--- config.mk ---
export PLATFORM = asap7
export DESIGN_NAME = mcs_io_wb_bridge
export DESIGN_NICKNAME = d
export VERILOG_FILES = /design/src/rtl/mcs_io_wb_bridge.sv
export SDC_FILE = /design/constraint.sdc
export NUM_CORES = 1
export LEC_CHECK = 0
export CORE_ASPECT_RATIO = 0.9
export CORE_MARGIN = 1
export CORE_UTILIZATION = 50
export CORNER = WC
export DETAILED_ROUTE_END_ITERATION = 8
export DONT_BUFFER_PORTS = 1
export GPL_TIMING_DRIVEN = 1
export PLACE_DENSITY = 0.7
export SYNTH_ARGS = -nofsm -noshare
export SYNTH_HDL_FRONTEND = slang
export SYNTH_SLANG_ARGS = --single-unit
--- constraint.sdc ---
# times in ps, capacitances in fF
create_clock -name CLK -period 370 [get_ports CLK]
set_input_delay 18.5 -clock CLK [delete_from_list [all_inputs] [get_ports CLK]]
set_output_delay 18.5 -clock CLK [all_outputs]
set_load 5 [all_outputs]
--- src/rtl/mcs_io_wb_bridge.sv ---
// MicroBlaze MCS IO bus to classic single-cycle WISHBONE master bridge.
// Each accepted IO strobe becomes one CYC/STB cycle, ended by ACK or by a watchdog timeout.
module mcs_io_wb_bridge #(
   parameter int                    ADDR_WIDTH     = 30,
   parameter int                    DATA_WIDTH     = 32,
   parameter int                    TIMEOUT_CYCLES = 255,
   parameter logic [DATA_WIDTH-1:0] TIMEOUT_DATA   = 32'hDEAD_BEEF
) (
   input  logic                  CLK,
   input  logic                  RST,
   input  logic                  IO_Addr_Strobe,
   input  logic                  IO_Read_Strobe,
   input  logic                  IO_Write_Strobe,
   input  logic [31:0]           IO_Address,
   input  logic [3:0]            IO_Byte_Enable,
   input  logic [31:0]           IO_Write_Data,
   output logic [31:0]           IO_Read_Data,
   output logic                  IO_Ready,
   output logic [ADDR_WIDTH-1:0] WB_ADDR,
   output logic [DATA_WIDTH-1:0] WB_DAT_W,
   input  logic [DATA_WIDTH-1:0] WB_DAT_R,
   output logic                  WB_CYC,
   output logic                  WB_STB,
   output logic                  WB_WE,
   input  logic                  WB_ACK,
   output logic                  TIMEOUT_FLAG,
   output logic                  PARTIAL_WR_FLAG,
   input  logic                  FLAG_CLR
);

   typedef enum logic [1:0] {
      ST_IDLE,
      ST_BUS,
      ST_DONE
   } state_t;

   localparam logic [15:0] LAST_WAIT = 16'(TIMEOUT_CYCLES - 1);

   state_t      state;
   state_t      state_nxt;
   logic [15:0] wait_cnt;
   logic        start;
   logic        acked;
   logic        timed_out;
   logic        partial_wr;

   // The byte-lane bits below the word address never reach the bus.
   logic unused_addr_bits;
   assign unused_addr_bits = ^IO_Address;

   assign partial_wr = IO_Write_Strobe && (IO_Byte_Enable != 4'hF);

   always_comb begin
      // NOTE: every combinational output gets a default first so no path infers a latch.
      state_nxt = state;
      start     = 1'b0;
      acked     = 1'b0;
      timed_out = 1'b0;
      case (state)
         ST_IDLE: begin
            if (IO_Addr_Strobe && (IO_Read_Strobe || IO_Write_Strobe)) begin
               start     = 1'b1;
               state_nxt = ST_BUS;
            end
         end
         ST_BUS: begin
            if (WB_ACK) begin
               acked     = 1'b1;
               state_nxt = ST_DONE;
            end else if (wait_cnt == LAST_WAIT) begin
               timed_out = 1'b1;
               state_nxt = ST_DONE;
            end
         end
         ST_DONE: state_nxt = ST_IDLE;
         default: state_nxt = ST_IDLE;
      endcase
   end

   // NOTE: sequential state uses non-blocking assignments so every register samples pre-edge values.
   always_ff @(posedge CLK or negedge RST) begin
      if (!RST) state <= ST_IDLE;
      else      state <= state_nxt;
   end

   always_ff @(posedge CLK or negedge RST) begin
      if (!RST) begin
         WB_ADDR         <= '0;
         WB_DAT_W        <= '0;
         WB_CYC          <= 1'b0;
         WB_STB          <= 1'b0;
         WB_WE           <= 1'b0;
         IO_Ready        <= 1'b0;
         IO_Read_Data    <= '0;
         TIMEOUT_FLAG    <= 1'b0;
         PARTIAL_WR_FLAG <= 1'b0;
         wait_cnt        <= '0;
      end else begin
         if (start) begin
            WB_ADDR  <= IO_Address[ADDR_WIDTH+1:2];
            WB_DAT_W <= IO_Write_Data;
            WB_WE    <= IO_Write_Strobe;
            WB_CYC   <= 1'b1;
            WB_STB   <= 1'b1;
            wait_cnt <= '0;
         end else if (state == ST_BUS && !acked && !timed_out) begin
            wait_cnt <= wait_cnt + 16'd1;
         end

         if (acked || timed_out) begin
            WB_CYC   <= 1'b0;
            WB_STB   <= 1'b0;
            WB_WE    <= 1'b0;
            IO_Ready <= 1'b1;
         end
         if (acked && !WB_WE)     IO_Read_Data <= WB_DAT_R;
         if (timed_out && !WB_WE) IO_Read_Data <= TIMEOUT_DATA;

         if (state == ST_DONE) IO_Ready <= 1'b0;

         // A set event on the same edge as FLAG_CLR wins.
         if (timed_out)     TIMEOUT_FLAG <= 1'b1;
         else if (FLAG_CLR) TIMEOUT_FLAG <= 1'b0;

         if (start && partial_wr) PARTIAL_WR_FLAG <= 1'b1;
         else if (FLAG_CLR)       PARTIAL_WR_FLAG <= 1'b0;
      end
   end

endmodule

--- asap7_excerpts/config.mk ---
# Excerpt of asap7/config.mk
# A value set with ?= is a default, which the design's own settings replace.
export DONT_USE_CELLS          = *x1p*_ASAP7* *xp*_ASAP7*
export DONT_USE_CELLS          += SDF* ICG*
export IO_PLACER_H             ?= M4
export IO_PLACER_V             ?= M5
export PLACE_DENSITY ?= 0.60
export MIN_ROUTING_LAYER       ?= M2
export MIN_CLK_ROUTING_LAYER   ?= M4
export MAX_ROUTING_LAYER       ?= M7
--- asap7_excerpts/tech.lef ---
# Excerpt of asap7/lef/asap7_tech_1x_201209.lef
LAYER M2
  TYPE ROUTING ;
  DIRECTION HORIZONTAL ;
  WIDTH 0.018 ;
  PITCH 0.045 0.036 ;
END M2
LAYER M3
  TYPE ROUTING ;
  DIRECTION VERTICAL ;
  PITCH 0.036 ;
  WIDTH 0.018 ;
END M3
LAYER M4
  TYPE ROUTING ;
  DIRECTION HORIZONTAL ;
  PITCH 0.048 ;
  WIDTH 0.024 ;
END M4
LAYER M5
  TYPE ROUTING ;
  DIRECTION VERTICAL ;
  PITCH 0.048 ;
  WIDTH 0.024 ;
END M5
LAYER M6
  TYPE ROUTING ;
  DIRECTION HORIZONTAL ;
  PITCH 0.064 ;
  WIDTH 0.032 ;
END M6
LAYER M7
  TYPE ROUTING ;
  DIRECTION VERTICAL ;
  PITCH 0.064 ;
  WIDTH 0.032 ;
  TYPE ROUTING ;
  DIRECTION VERTICAL ;
END M7
# Excerpt of asap7/lef/asap7sc7p5t_28_R_1x_220121a.lef
SITE asap7sc7p5t
  CLASS CORE ;
  SIZE 0.054 BY 0.270 ;
END asap7sc7p5t
--- asap7_excerpts/setRC.tcl ---
# Excerpt of asap7/setRC.tcl
# kohm/um and fF/um, for estimates until the routed wires are extracted.
set_layer_rc -layer M2 -resistance 4.62311E-02 -capacitance 1.84542E-01
set_layer_rc -layer M3 -resistance 3.63251E-02 -capacitance 1.53955E-01
set_layer_rc -layer M4 -resistance 2.03083E-02 -capacitance 1.89434E-01
set_layer_rc -layer M5 -resistance 1.93005E-02 -capacitance 1.71593E-01
set_layer_rc -layer M6 -resistance 1.18619E-02 -capacitance 1.76146E-01
set_layer_rc -layer M7 -resistance 1.25311E-02 -capacitance 1.47030E-01
set_wire_rc -signal -resistance 3.23151E-02 -capacitance 1.73323E-01
set_wire_rc -clock -resistance 5.13971E-02 -capacitance 1.44549E-01
--- asap7_excerpts/cells.lib ---
/* Excerpt of the cell library that the flow read, with its values unchanged. It holds, for a
   selection of cell families, the type with the most instances after synthesis of run 1. Some cells
   of the worst setup path after synthesis of run 1 are included. Delay tables are given for some
   arcs of that path, cut to the rows and columns near its slews and loads. Of an arc's conditions,
   only those that set its delay on the path are kept. All files have the units and conditions of
   the first. Other cells, attributes and tables are omitted. */
/* asap7/lib/NLDM/asap7sc7p5t_AO_RVT_SS_nldm_211120.lib.gz */
library (asap7sc7p5t_AO_RVT_SS_nldm_211120) {
  delay_model : table_lookup;
  capacitive_load_unit (1,ff);
  leakage_power_unit : "1pW";
  time_unit : "1ps";
  voltage_unit : "1V";
  input_threshold_pct_fall : 50;
  input_threshold_pct_rise : 50;
  nom_temperature : 100;
  nom_voltage : 0.63;
  output_threshold_pct_fall : 50;
  output_threshold_pct_rise : 50;
  slew_lower_threshold_pct_fall : 10;
  slew_lower_threshold_pct_rise : 10;
  slew_upper_threshold_pct_fall : 90;
  slew_upper_threshold_pct_rise : 90;
  operating_conditions (PVT_0P63V_100C) {
    process : 1;
    temperature : 100;
    voltage : 0.63;
  }
  lu_table_template (delay_template_7x7_x1) {
    variable_1 : input_net_transition;
    variable_2 : total_output_net_capacitance;
  }
  cell (AOI211x1_ASAP7_75t_R) {
    area : 0.17496;
    pin (Y) {
      direction : output;
      function : "(!A1 * !B * !C) + (!A2 * !B * !C)";
      timing () {
        related_pin : "B";
        timing_sense : negative_unate;
        timing_type : combinational;
        when : "(!A1 * A2 * !C)";
        cell_rise (delay_template_7x7_x1) {
          index_1 ("10, 20, 40");
          index_2 ("0.72, 1.44, 2.88");
          values ( \
            "20.5107, 27.4455, 41.1606", \
            "22.7881, 29.7859, 43.5676", \
            "26.772, 34.2965, 48.1468" \
          );
        }
      }
    }
    pin (A1) {
      direction : input;
      capacitance : 0.760731;
    }
    pin (A2) {
      direction : input;
      capacitance : 0.842862;
    }
    pin (B) {
      direction : input;
      capacitance : 0.820116;
    }
    pin (C) {
      direction : input;
      capacitance : 0.904409;
    }
  }
}
/* asap7/lib/NLDM/asap7sc7p5t_INVBUF_RVT_SS_nldm_220122.lib.gz */
library (asap7sc7p5t_INVBUF_RVT_SS_nldm_211120) {
  lu_table_template (delay_template_7x7_x1) {
    variable_1 : input_net_transition;
    variable_2 : total_output_net_capacitance;
  }
  cell (BUFx3_ASAP7_75t_R) {
    area : 0.08748;
    pin (Y) {
      direction : output;
      function : "A";
      timing () {
        related_pin : "A";
        timing_sense : positive_unate;
        timing_type : combinational;
        cell_fall (delay_template_7x7_x1) {
          index_1 ("20, 40, 80");
          index_2 ("5.76, 11.52");
          values ( \
            "39.1304, 49.1311", \
            "46.0787, 56.0753", \
            "57.2445, 67.4644" \
          );
        }
      }
    }
    pin (A) {
      direction : input;
      capacitance : 0.587707;
    }
  }
  cell (INVx1_ASAP7_75t_R) {
    area : 0.04374;
    leakage_power () {
      value : 707.158;
    }
    pin (Y) {
      direction : output;
      function : "!A";
    }
    pin (A) {
      direction : input;
      capacitance : 0.578766;
    }
  }
}
/* asap7/lib/NLDM/asap7sc7p5t_OA_RVT_SS_nldm_211120.lib.gz */
library (asap7sc7p5t_OA_RVT_SS_nldm_211120) {
  lu_table_template (delay_template_7x7_x1) {
    variable_1 : input_net_transition;
    variable_2 : total_output_net_capacitance;
  }
  cell (OA21x2_ASAP7_75t_R) {
    area : 0.10206;
    pin (Y) {
      direction : output;
      function : "(A1 * B) + (A2 * B)";
      timing () {
        related_pin : "A2";
        timing_sense : positive_unate;
        timing_type : combinational;
        cell_fall (delay_template_7x7_x1) {
          index_1 ("20, 40");
          index_2 ("1.44, 2.88");
          values ( \
            "40.2472, 45.5464", \
            "46.4492, 51.7218" \
          );
        }
      }
    }
    pin (A1) {
      direction : input;
      capacitance : 0.513005;
    }
    pin (A2) {
      direction : input;
      capacitance : 0.542924;
    }
    pin (B) {
      direction : input;
      capacitance : 0.531608;
    }
  }
}
/* asap7/lib/NLDM/asap7sc7p5t_SEQ_RVT_SS_nldm_220123.lib */
library (asap7sc7p5t_SEQ_RVT_SS_nldm_220123) {
  lu_table_template (delay_template_7x7) {
    variable_1 : input_net_transition;
    variable_2 : total_output_net_capacitance;
  }
  cell (DFFASRHQNx1_ASAP7_75t_R) {
    area : 0.37908;
    leakage_power () {
      value : 4004.39;
    }
    pin (QN) {
      direction : output;
      function : "IQN";
      timing () {
        related_pin : "CLK";
        timing_sense : non_unate;
        timing_type : rising_edge;
        cell_fall (delay_template_7x7) {
          index_1 ("5, 10");
          index_2 ("2.88, 5.76");
          values ( \
            "103.894, 124.444", \
            "105.75, 126.286" \
          );
        }
      }
    }
    pin (CLK) {
      direction : input;
      capacitance : 0.433982;
    }
    pin (D) {
      direction : input;
      capacitance : 0.527811;
    }
    pin (RESETN) {
      direction : input;
      capacitance : 0.704025;
    }
    pin (SETN) {
      direction : input;
      capacitance : 1.02641;
    }
    ff (IQN,IQNN) {
      clear : "!SETN";
      clocked_on : "CLK";
      next_state : "!D";
      preset : "!RESETN";
    }
  }
}
/* asap7/lib/NLDM/asap7sc7p5t_SIMPLE_RVT_SS_nldm_211120.lib.gz */
library (asap7sc7p5t_SIMPLE_RVT_SS_nldm_211120) {
  lu_table_template (delay_template_7x7_x1) {
    variable_1 : input_net_transition;
    variable_2 : total_output_net_capacitance;
  }
  cell (AND2x2_ASAP7_75t_R) {
    area : 0.08748;
    leakage_power () {
      value : 2258.46;
    }
    pin (Y) {
      direction : output;
      function : "(A * B)";
    }
    pin (A) {
      direction : input;
      capacitance : 0.447496;
    }
    pin (B) {
      direction : input;
      capacitance : 0.490388;
    }
  }
  cell (OR3x1_ASAP7_75t_R) {
    area : 0.08748;
    pin (Y) {
      direction : output;
      function : "(A) + (B) + (C)";
      timing () {
        related_pin : "A";
        timing_sense : positive_unate;
        timing_type : combinational;
        cell_fall (delay_template_7x7_x1) {
          index_1 ("40, 80, 160");
          index_2 ("0.72, 1.44, 2.88");
          values ( \
            "48.7704, 54.2611, 63.2867", \
            "58.1873, 64.1409, 73.3708", \
            "71.2779, 77.2032, 86.6937" \
          );
        }
      }
    }
    pin (A) {
      direction : input;
      capacitance : 0.549179;
    }
    pin (B) {
      direction : input;
      capacitance : 0.510903;
    }
    pin (C) {
      direction : input;
      capacitance : 0.511424;
    }
  }
  cell (OR5x1_ASAP7_75t_R) {
    area : 0.11664;
    pin (Y) {
      direction : output;
      function : "(A) + (B) + (C) + (D) + (E)";
      timing () {
        related_pin : "E";
        timing_sense : positive_unate;
        timing_type : combinational;
        cell_fall (delay_template_7x7_x1) {
          index_1 ("10, 20");
          index_2 ("1.44, 2.88");
          values ( \
            "78.8959, 90.0949", \
            "80.7947, 91.9709" \
          );
        }
      }
    }
    pin (A) {
      direction : input;
      capacitance : 0.483058;
    }
    pin (B) {
      direction : input;
      capacitance : 0.434739;
    }
    pin (C) {
      direction : input;
      capacitance : 0.433194;
    }
    pin (D) {
      direction : input;
      capacitance : 0.434474;
    }
    pin (E) {
      direction : input;
      capacitance : 0.47167;
    }
  }
}
# --- Word level (Yosys, flattened, before mapping) ---
# Cells that the tools add are included.
# W data, S select, Z words.
totals:
  ff_bits: 117
  latch_bits: 0
  ram_bits: 0
  mem_bits_ro: 0
  output_inout_bits: 100
  mem_count: 0
classes:
  n_addsub: 1
  multipliers: 0
  div_mod_pow: 0
  n_lt_le_gt_ge: 0
  eq_ne: 6
  shift: 0
  muxes: 24
  bitwise_logic: 0
  reduce_logical: 20
op_table:
  columns: ["operator", "count"]
  rows:
  - ["$mux W32", 2]
  - ["$mux W16", 2]
  - ["$add A16 B1 Y16 const B", 1]
  - ["$eq A16 B8 Y1 const B", 1]
  - ["$mux W1", 16]
  - ["$reduce_bool A2 Y1", 6]
  - ["$logic_and A1 B1 Y1", 7]
  - ["$mux W2", 3]
  - ["$ne A4 B4 Y1 const B", 1]
  - ["$pmux W2 S2", 1]
  - ["$logic_not A1 Y1", 3]
  - ["$ne A3 B3 Y1 const B", 1]
  - ["$eq A2 B1 Y1 const B", 1]
  - ["$eq A2 B2 Y1 const B", 1]
  - ["$logic_not A2 Y1", 1]
  - ["$logic_or A1 B1 Y1", 2]
  - ["$ne A2 B2 Y1 const B", 1]
  - ["$reduce_and A2 Y1", 1]

# --- Logic depth before layout (Yosys ltp) ---
# Gate-level depths: netlist of run 1.
logic_depth:
  ltp_word: 8
  depth_mapped: 6
  mapped_depth_nobuf: 4

# --- Worst setup path before layout of run 1 ---
# OpenSTA, ideal clock, no wires.
synth_timing:
  path_type: "register to register"
  startpoint: "register wait_cnt[1]"
  endpoint: "register wait_cnt[5]"
  setup_time_ps: 39.6
  t_arrival_ps: 359.6
  setup_slack_ps: -29.2
  path_stages_with_launch: 6
  synth_period_minus_slack_ps: 399.2
  path_cell_list: "DFFASRHQNx1 OR3x1 OR5x1 BUFx3 OA21x2 AOI211x1"
synth_via:
  elab_chain_len: 7
  word_cells_on_any_way: 10
  cone_classes: "1 x add/sub; 1 x eq/ne; 5 x mux; 3 x reduce/logical"
synth_lines:
  columns: ["item", "line", "text"]
  rows:
  - ["start, declared", "41", "logic [15:0] wait_cnt;"]
  - ["start signal, assigned", "107", "wait_cnt <= wait_cnt + 16'd1;"]
  - ["branches (longest 7 deep; another with $add A16 B1 Y16)", null, null]
# Parallel ways; which one is timed is not known. The select of a mux whose other input is x is not followed.
# A chain may end at the register's enable or synchronous reset.

# --- Worst setup path after layout of run 1 ---
layout_timing:
  startpoint: "register state[0]"
  endpoint: "register IO_Read_Data[31]"
layout_via:
  elab_chain_len: 4
  word_cells_on_any_way: 7
  cone_classes: "1 x eq/ne; 3 x mux; 3 x reduce/logical"
layout_lines:
  columns: ["item", "line", "text"]
  rows:
  - ["start, declared", "39", "state_t state;"]
  - ["start signal, assigned", "83", "else state <= state_nxt;"]
  - ["$eq A2 B1 Y1 *", "59", "case (state)"]
  - ["$mux W1", "59", null]
  - ["$logic_and A1 B1 Y1 (on tied branches)", "117, 116", null]
  - ["$mux W32 / $reduce_bool A2 Y1 (equally long branches)", null, null]
  - ["end signal, assigned", "94", "IO_Read_Data <= '0;"]
  - ["end signal, assigned", "116", "if (acked && !WB_WE) IO_Read_Data <= WB_DAT_R;"]
  - ["end signal, assigned", "117", "if (timed_out && !WB_WE) IO_Read_Data <= TIMEOUT_DATA;"]
  - ["end, declared", "17", "output logic [31:0] IO_Read_Data,"]
# Every way passes the cells marked *; elsewhere a longest branch is shown, timed or not.

# --- Cells and area after synthesis of run 1, for the excerpt's cell types ---
synth_cell_usage:
  columns: ["cell", "count", "total_area_um2"]
  rows:
  - ["INVx1", 142, 6.211]
  - ["DFFASRHQNx1", 117, 44.352]
  - ["AND2x2", 69, 6.036]
  - ["OA21x2", 35, 3.572]
  - ["OR3x1", 6, 0.525]
  - ["OR5x1", 5, 0.583]
  - ["BUFx3", 5, 0.437]
  - ["AOI211x1", 1, 0.175]
  - ["types not in the excerpt (23)", 194, 20.470]
  - ["total", 574, 82.362]

# --- Cell delays on the worst setup path before layout of run 1 ---
# OpenSTA, ideal clock, no wires.
synth_launch:
  path_type: "register to register"
  launch_clk_at_ps: 0.0
synth_path_arcs:
  columns: ["cell", "arc", "edges", "input_slew_ps", "fanout", "load_fF", "arc_delay_ps"]
  rows:
  - ["DFFASRHQNx1", "CLK -> QN", "rise -> fall", 0.0, 5, 3.58, 107.0]
  - ["OR3x1", "A -> Y", "fall -> fall", 66.7, 1, 0.47, 53.0]
  - ["OR5x1", "E -> Y", "fall -> fall", 17.8, 4, 2.56, 89.1]
  - ["BUFx3", "A -> Y", "fall -> fall", 46.0, 10, 6.66, 49.3]
  - ["OA21x2", "A2 -> Y", "fall -> fall", 29.9, 1, 0.82, 41.0]
  - ["AOI211x1", "B -> Y", "fall -> rise", 16.1, 1, 0.53, 20.0]
synth_capture:
  t_arrival_ps: 359.6
  t_required_ps: 330.4
  setup_slack_ps: -29.2

==> results.json, run 1 <==
{
  "comb_power_share_pct": 41.6,
  "worst-path-max-fanout": 6,
  "vias": 7555,
  "routed_wl_mm": 2.40,
  "hold_viol_final": 80,
  "htreeDepth": 4,
  "grt_pass1_wl_mm": 3.07,
  "gp_congestion": 0.563,
  "finClkSkew_ps": 7.30,
  "drc": 0,
  "grt_pass1_vias": 6375,
  "num_rows": 44,
  "outcome": "complete, but fails checks",
  "layout_commonest_cell": "BUFx2",
  "p_leak_nw": 1330,
  "finalSetupTns_ps": -603,
  "required_ps": 457,
  "min_path_type": "in2reg",
  "whs_ps": -40.1,
  "synth.top_cells.by_area": "DFFASRHQNx1 (54%), INVx1 (7.5%), AND2x2 (7.3%), AO21x1 (6.8%), AOI22x1 (4.4%)",
  "finalPower_mw": 1.29,
  "cts_sinks": 117,
  "insertion_delay_ps": 121,
  "wl_per_cell_um": 2.05,
  "grt_overflow": 0,
  "core_area_um2": 160,
  "fin_nets": 1176,
  "end_kind": "register",
  "tightest_slew_ps": 282,
  "ys_ff_latch": 117,
  "drive_gt1_share_pct": 52.2,
  "synth_cells": 574,
  "period_share_pct": 107,
  "area_growth_pct": 50.7,
  "syn_avg_cell_area_um2": 0.143,
  "grt_max_degree": 118,
  "cellPowerDensity_nw_per_um2": 10400,
  "netlist.area_leader.share_pct": 53.9,
  "yosysTopAreaCell": "DFFASRHQNx1",
  "vdd_ir_drop_max_uv": 4000,
  "violations": "negative hold slack, negative setup slack",
  "maxCapViolCount": 0,
  "path_class": "reg2reg",
  "die_area_um2": 220,
  "switching_share_pct": 39.9,
  "grt_setup_unrepaired": "true",
  "drv_slew": 0,
  "cts-root-buf": "BUFx4",
  "layout_setup_ws_ps": -24.4,
  "detail-route-antenna-nets": 0,
  "drt_first_pass_iters": 4,
  "setup_violations": 47,
  "worstPathArrival_ps": 481,
  "min_period_ps": 394,
  "cts_buffer_depth": 2,
  "startpoint_type": "register",
  "hpwl_mm": 1.27,
  "seq_area_frac_synth_pct": 53.9,
  "final_cell_mix": "BUFx2 (355), INVx1 (140), DFFASRHQNx1 (117), TIEHIx1 (117), AND2x2 (69)",
  "numPortBuffers": 0,
  "ys_warn_count": 1,
  "syn_area_um2": 82.4,
  "grt.total_usage_pct": 10.8,
  "cts_buffers": 17,
  "vias_per_cell": 6.46,
  "drt_iter0_drc": 217,
  "power_frac_seq_pct": 33.4,
  "synth_cell_types": 31,
  "cell_internal_pwr_mw": 0.771,
  "tritoncts": "built",
  "netSwitchingPower_mw": 0.513,
  "fp.dieW_um": 15.5,
  "clockPowerShare_pct": 25.0,
  "relSlewSlack_pct": 11.8,
  "fmax_ghz": 2.54,
  "initial_utilization_pct": 51.4,
  "antennaDiodeCount": 0,
  "design.portCount": 207,
  "clk_pin_slew_ps": 20,
  "die_height_um": 14.2
}
==> registers in the layout (all words and copies together), names as in the netlist <==
signal,cells
TIMEOUT_FLAG,1
IO_Read_Data,32
WB_DAT_W,32
state,2
WB_STB,1
wait_cnt,16
WB_ADDR,30
PARTIAL_WR_FLAG,1
WB_WE,1
IO_Ready,1
==> power by group through the flow <==
stage               Clock, mW  Sequential (mW)  Combinational (mW)
detailed placement          0            0.431               0.450
global route            0.334            0.433               0.551
floorplan                   0            0.427               0.409
global placement            0            0.429               0.446
finish                  0.322            0.429               0.534
CTS                     0.323            0.426               0.485
==> per-stage QoR <==
stage                     instances  area [um^2]  utilization [%]  worst slack, ps
after global placement          792         91.7             57.2            -12.1
after floorplan                 690         88.2                -            -25.4
after global routing           1169          124             77.4            -30.7
after CTS                       993          110             68.5            -17.8
final                          1169          124             77.4            -24.4
after detailed placement        792         91.7             57.2            -13.6
==> worst paths after layout <==
path | endpoint | cells after the start | slack, ps | startpoint
worst max-delay path | IO_Read_Data[31] | 6 | -24 | state[0]
worst min-delay path | wait_cnt[15] | 3 | -40 | IO_Write_Strobe
worst max register to register | IO_Read_Data[31] | 6 | -24 | state[0]
worst min register to register | WB_STB | 1 | 85 | WB_STB
max in group asynchronous | IO_Read_Data[10] | 5 | 234 | RST
min in group asynchronous | WB_ADDR[29] | 5 | 26 | RST
==> cell usage after synthesis <==
master,n
AO21x1,64
AO21x2,8
AND4x1,4
AND2x2,69
TIEHIx1,1
AND5x1,5
DFFASRHQNx1,117
OA31x2,6
OR5x1,5
BUFx3,5
BUFx2,29
AO22x1,8
OA21x2,35
OR4x2,1
OR2x2,4
AO32x1,1
OAI21x1,3
XNOR2x2,2
AOI21x1,1
AOI22x1,25
OR3x1,6
NOR3x1,1
NAND2x1,5
NOR2x1,6
OR4x1,5
AND3x1,8
AO31x2,3
OA211x2,3
AOI211x1,1
OAI22x1,1
INVx1,142
==> area by class of cell <==
cell class / instances / area (um^2)
clock buffer: 25 / 4.59
fill: 561 / 36.3
sequential: 117 / 44.4
tap: 88 / 2.57
inverter: 142 / 6.24
multi-input combinational: 280 / 29.8
timing repair buffer: 394 / 30.9
tie: 117 / 5.12
clock inverter: 6 / 0.496
==> layer usage <==
layer  GRT usage [%]  vias to the layer above  wire [um]
M6                 0                        0          0
M5              4.16                        0        138
M1                 -                     2701          -
M7                 0                        -          0
M2              21.8                     3960        685
M4              4.75                      162        320
M3              22.4                      732       1250
==> worst max-delay path, stage by stage (launching register included) <==
cell and delay, ps:
DFFASRHQNx1 96, BUFx3 44, BUFx3 31, OR3x2 72, BUFx3 52, AOI22x1 26, OA21x2 38
==> cells by family (layout without fill, tap and decap cells) <==
| family | count (synthesis) | in the layout | synth area share [%] |
|---|---|---|---|
| AND/OR/NAND/NOR | 119 | 119 | 13.3 |
| other | 1 | 117 | 0.0531 |
| flip-flops | 117 | 117 | 53.9 |
| AO/OA/AOI/OAI | 159 | 159 | 21.8 |
| XOR/XNOR | 2 | 2 | 0.389 |
| buffers and inverters | 176 | 567 | 10.6 |
==> repair_timing <==
item,CTS,global route
setup buffers,1,13
endpoints found under the hold margin,232,116
setup endpoints to repair,106,112
cloned,2,3
pin swaps,4,14
hold buffers,167,160
No activity file was read; power rests on OpenSTA's default activity.
==> run 2, diff against run 1 <==
- PLACE_DENSITY: 0.7 -> not set
- PLACE_DENSITY_LB_ADDON: not set -> 0.3
==> results.json, run 2 (synthesized netlist as in run 1, its figures left out) <==
{
  "antennaDiodeCount": 0,
  "netSwitchingPower_mw": 0.514,
  "numPortBuffers": 0,
  "worst-path-max-fanout": 8,
  "switching_share_pct": 39.8,
  "whs_ps": -6.25,
  "htreeDepth": 4,
  "top_regs": "IO_Read_Data (32), WB_DAT_W (32), WB_ADDR (30)",
  "finish.instance_area_um2": 124,
  "cts_sinks": 117,
  "clockPowerShare_pct": 25.2,
  "cts_buffers": 17,
  "fmax_ghz": 2.50,
  "insertion_delay_ps": 123,
  "outcome": "complete, but fails checks",
  "tritoncts": "built",
  "routed_wl_mm": 2.44,
  "drt_iter0_drc": 208,
  "hpwl_mm": 1.31,
  "die_height_um": 14.2,
  "initial_utilization_pct": 51.4,
  "final_cell_mix": "BUFx2 (359), INVx1 (140), DFFASRHQNx1 (117), TIEHIx1 (117), AND2x2 (68)",
  "violations": "negative hold slack, negative setup slack",
  "finClkSkew_ps": 7.43,
  "comb_power_share_pct": 41.5,
  "p_leak_nw": 1330,
  "cts_buffer_depth": 2,
  "hold_viol_final": 14,
  "cell_internal_pwr_mw": 0.775,
  "grt_pass1_wl_mm": 3.10,
  "cellPowerDensity_nw_per_um2": 10400,
  "cpPeakStageDelay_ps": 108,
  "drive_gt1_share_pct": 52.0,
  "detail-route-antenna-nets": 0,
  "clk_pin_slew_ps": 21,
  "core_area_um2": 160,
  "min_path_type": "in2async",
  "layout_setup_ws_ps": -29.6,
  "finalNonFillerCells": 1169,
  "wl_per_cell_um": 2.09,
  "place_area_um2": 91.9,
  "grt_pass1_vias": 6536,
  "area_growth_pct": 50.4,
  "die_area_um2": 220,
  "startpoint_type": "register",
  "required_ps": 459,
  "finalSetupTns_ps": -988,
  "drv_slew": 0,
  "dp.cells": 790,
  "num_rows": 44,
  "drt_first_pass_iters": 4,
  "grt.total_usage_pct": 10.9,
  "period_share_pct": 108,
  "cts-root-buf": "BUFx4",
  "path_class": "reg2reg",
  "tightest_slew_ps": 286,
  "finalPower_mw": 1.29,
  "utilization_pct": 77.3,
  "grt_overflow": 0,
  "min_period_ps": 400,
  "relSlewSlack_pct": 10.6,
  "fp.dieW_um": 15.5,
  "end_kind": "register",
  "worstPathArrival_ps": 488,
  "maxCapViolCount": 0,
  "setup_violations": 100,
  "path_cells": "BUFx3 > OR5x1 > BUFx2 > OAI21x1 > AND3x1",
  "vias": 7622,
  "vias_per_cell": 6.52,
  "grt_max_degree": 118,
  "gp_congestion": 0.563,
  "drc": 0,
  "power_frac_seq_pct": 33.4,
  "grt_setup_unrepaired": "true",
  "crit_path_top_delay_cell": "OR5x1",
  "vdd_ir_drop_max_uv": 3710,
  "layout_commonest_cell": "BUFx2",
  "fin_nets": 1176,
  "design.portCount": 207
}
==> run 2: critical path: cells and delay by family, from the launching register on <==
kind | cells | cell delay (ps)
and+or+nand+nor | 2 | 146
DFF | 1 | 103
buffers and inverters | 2 | 96
AOI/OAI and AO/OA | 1 | 19
==> run 2: power groups by stage <==
| stage | combinational [mW] | sequential, mW | clock [mW] |
|---|---|---|---|
| after floorplan | 0.409 | 0.427 | 0 |
| after global placement | 0.447 | 0.429 | 0 |
| after detailed placement | 0.452 | 0.431 | 0 |
| after CTS | 0.491 | 0.426 | 0.324 |
| after global routing | 0.551 | 0.434 | 0.336 |
| final | 0.535 | 0.430 | 0.324 |
==> run 2: metal layers <==
metal  vias to the layer above  GRT usage [%]  routed length (um)
M7                           -              0                   0
M6                           0              0                   0
M5                           2           4.83                 192
M4                         193           4.12                 295
M3                         739           23.3                1290
M2                        3987           21.3                 665
M1                        2701              -                   -
==> run 2: path summary, 6_finish.rpt <==
| path | startpoint | end | slack, ps | depth (start not counted) |
|---|---|---|---|---|
| worst max-delay path | state[0] | wait_cnt[8] | -30 | 5 |
| worst min-delay path | RST | WB_DAT_W[0] | -6 | 4 |
| worst max register to register | state[0] | wait_cnt[8] | -30 | 5 |
| worst min register to register | WB_STB | WB_STB | 86 | 1 |
| max in group asynchronous | RST | IO_Read_Data[2] | 272 | 4 |
| min in group CLK | WB_DAT_R[7] | IO_Read_Data[7] | 3 | 6 |
==> run 2: final cells by class <==
| cell class | instances | area [um^2] |
|---|---|---|
| multi-input combinational | 280 | 29.6 |
| sequential | 117 | 44.4 |
| clock inverter | 6 | 0.481 |
| tap | 88 | 2.57 |
| inverter | 142 | 6.24 |
| tie | 117 | 5.12 |
| timing repair buffer | 394 | 30.9 |
| clock buffer | 25 | 4.62 |
| fill | 569 | 36.5 |
==> run 2: repair_timing <==
item,CTS,global route
gates cloned,3,2
hold buffers,168,164
endpoints found under the setup margin,70,70
pin swaps,7,11
hold endpoints to repair,233,83
setup buffers,7,4
==> run 2: metrics by stage <==
step                      worst slack (ps)  hold WS [ps]
after floorplan                      -25.4         -9.75
after detailed placement             -14.9         -6.97
after global routing                 -31.0         -2.33
final                                -29.6         -6.25
after CTS                            -19.5         -50.5
after global placement               -9.01         -7.03
==> run 3, diff against run 2 <==
--- a/config.mk
+++ b/config.mk
@@ -14,3 +14,3 @@
 export GPL_TIMING_DRIVEN = 1
-export PLACE_DENSITY_LB_ADDON = 0.3
+export PLACE_DENSITY = 0.7
 export SYNTH_ARGS = -nofsm -noshare
==> constraint.sdc (replaced) <==
# times in ps, capacitances in fF
create_clock -name CLK -period 370 [get_ports CLK]
set_input_delay 37 -clock CLK [delete_from_list [all_inputs] [get_ports CLK]]
set_output_delay 37 -clock CLK [all_outputs]
set_load 5 [all_outputs]
==> results.json, run 3 (synthesized netlist as in run 1, its figures left out) <==
{
  "area_growth_pct": 46.8,
  "finish.instance_area_um2": 121,
  "drive_gt1_share_pct": 50.4,
  "dp.cells": 789,
  "initial_utilization_pct": 51.4,
  "hold_viol_final": 24,
  "layout_setup_ws_ps": -19.2,
  "fmax_ghz": 2.57,
  "clk_pin_slew_ps": 22,
  "wl_m4_um": 262,
  "worstPathArrival_ps": 477,
  "grt_setup_unrepaired": "true",
  "num_rows": 44,
  "min_period_ps": 389,
  "finalNonFillerCells": 1130,
  "vias_per_cell": 6.44,
  "cellPowerDensity_nw_per_um2": 10500,
  "fp.dieW_um": 15.5,
  "vdd_ir_drop_max_uv": 4730,
  "end_kind": "register",
  "required_ps": 458,
  "fin_nets": 1138,
  "grt_max_degree": 118,
  "grt.total_usage_pct": 11.0,
  "finalSetupTns_ps": -714,
  "p_leak_nw": 1290,
  "insertion_delay_ps": 122,
  "relSlewSlack_pct": 10.1,
  "vias": 7275,
  "worst-path-max-fanout": 6,
  "maxCapViolCount": 0,
  "finClkSkew_ps": 7.93,
  "dp_slack_ps": -23.8,
  "setup_violations": 74,
  "cts_sinks": 117,
  "grt_pass1_vias": 6372,
  "cts_buffers": 17,
  "tritoncts": "built",
  "cts-root-buf": "BUFx4",
  "die_area_um2": 220,
  "violations": "negative hold slack, negative setup slack",
  "top_regs": "IO_Read_Data (32), WB_DAT_W (32), WB_ADDR (30)",
  "wl_per_cell_um": 2.00,
  "cts_buffer_depth": 2,
  "grt_pass1_wl_mm": 3.09,
  "wl_m2_um": 668,
  "design.portCount": 207,
  "drt_first_pass_iters": 4,
  "final_cell_mix": "BUFx2 (322), INVx1 (139), DFFASRHQNx1 (117), TIEHIx1 (117), AND2x2 (68)",
  "core_area_um2": 160,
  "place_area_um2": 91.6,
  "numPortBuffers": 0,
  "detail-route-antenna-nets": 0,
  "antennaDiodeCount": 0,
  "die_height_um": 14.2,
  "hpwl_mm": 1.29,
  "outcome": "complete, but fails checks",
  "htreeDepth": 4,
  "tightest_slew_ps": 288,
  "gp_congestion": 0.561,
  "grt_overflow": 0,
  "drc": 0,
  "startpoint_type": "register",
  "whs_ps": -5.10,
  "drt_iter0_drc": 147,
  "dr_wl_m3_mm": 1.18,
  "path_class": "reg2reg",
  "min_path_type": "in2async",
  "layout_commonest_cell": "BUFx2",
  "period_share_pct": 105,
  "routed_wl_mm": 2.26,
  "finalPower_mw": 1.27,
  "drv_slew": 0
}
run 3: critical path, cell delays in order (launching register included):
cell and delay [ps]:
DFFASRHQNx1 102, BUFx3 42, NOR2x2 17, AND5x2 60, AO31x2 59, BUFx6f 42, OA21x2 32
run 3: area by class of cell:
| cell class | instances | area, um^2 |
|---|---|---|
| tie cells | 117 | 5.12 |
| flip-flops and latches | 117 | 44.4 |
| repair buffers | 356 | 27.7 |
| inverters | 142 | 6.25 |
| multi-input cells | 280 | 29.8 |
| clock buffers | 24 | 4.55 |
| well taps | 88 | 2.57 |
| clock inverters | 6 | 0.496 |
| fillers | 594 | 39.5 |
run 3: what timing repair did:
| action | in CTS | in global routing |
|---|---|---|
| cloned | 4 | 0 |
| setup endpoints to repair | 45 | 112 |
| endpoints found under the hold margin | 224 | 78 |
| pin swaps | 8 | 11 |
| hold buffers | 167 | 132 |
| setup buffers | 5 | 3 |
run 3: power breakdown:
| group | leakage [nW] | internal [mW] | switching (mW) |
|---|---|---|---|
| Clock | 100 | 0.203 | 0.118 |
| Sequential | 262 | 0.385 | 0.0439 |
| Combinational | 925 | 0.173 | 0.342 |
| Total | 1290 | 0.760 | 0.504 |
run 3: path summary, 6_finish.rpt:
path                           startpoint  slack [ps]          endpoint  cells after the start
min reg2reg                        WB_STB          84            WB_STB                      1
max in group asynchronous             RST         270  IO_Read_Data[19]                      3
min in group CLK           IO_Addr_Strobe           3             WB_WE                      5
min                                   RST          -5       WB_ADDR[24]                      3
max                           wait_cnt[4]         -19  IO_Read_Data[18]                      6
max reg2reg                   wait_cnt[4]         -19  IO_Read_Data[18]                      6
run 3: per-layer routing:
metal  vias up  global-route usage [%]  share of wire [%]
M7           -                       0                  0
M6           0                       0                  0
M5           0                    4.37                6.6
M4         163                    4.34                 12
M3         637                    22.9                 52
M2        3851                    22.2                 30
M1        2624                       -                  -
run 3: through the flow:
| stage | hold WS [ps] | utilization [%] |
|---|---|---|
| global placement | 11.7 | 57.1 |
| global route | -0.202 | 75.4 |
| CTS | -32.1 | 68.9 |
| floorplan | 8.75 | - |
| detailed placement | 11.0 | 57.1 |
| finish | -5.10 | 75.4 |
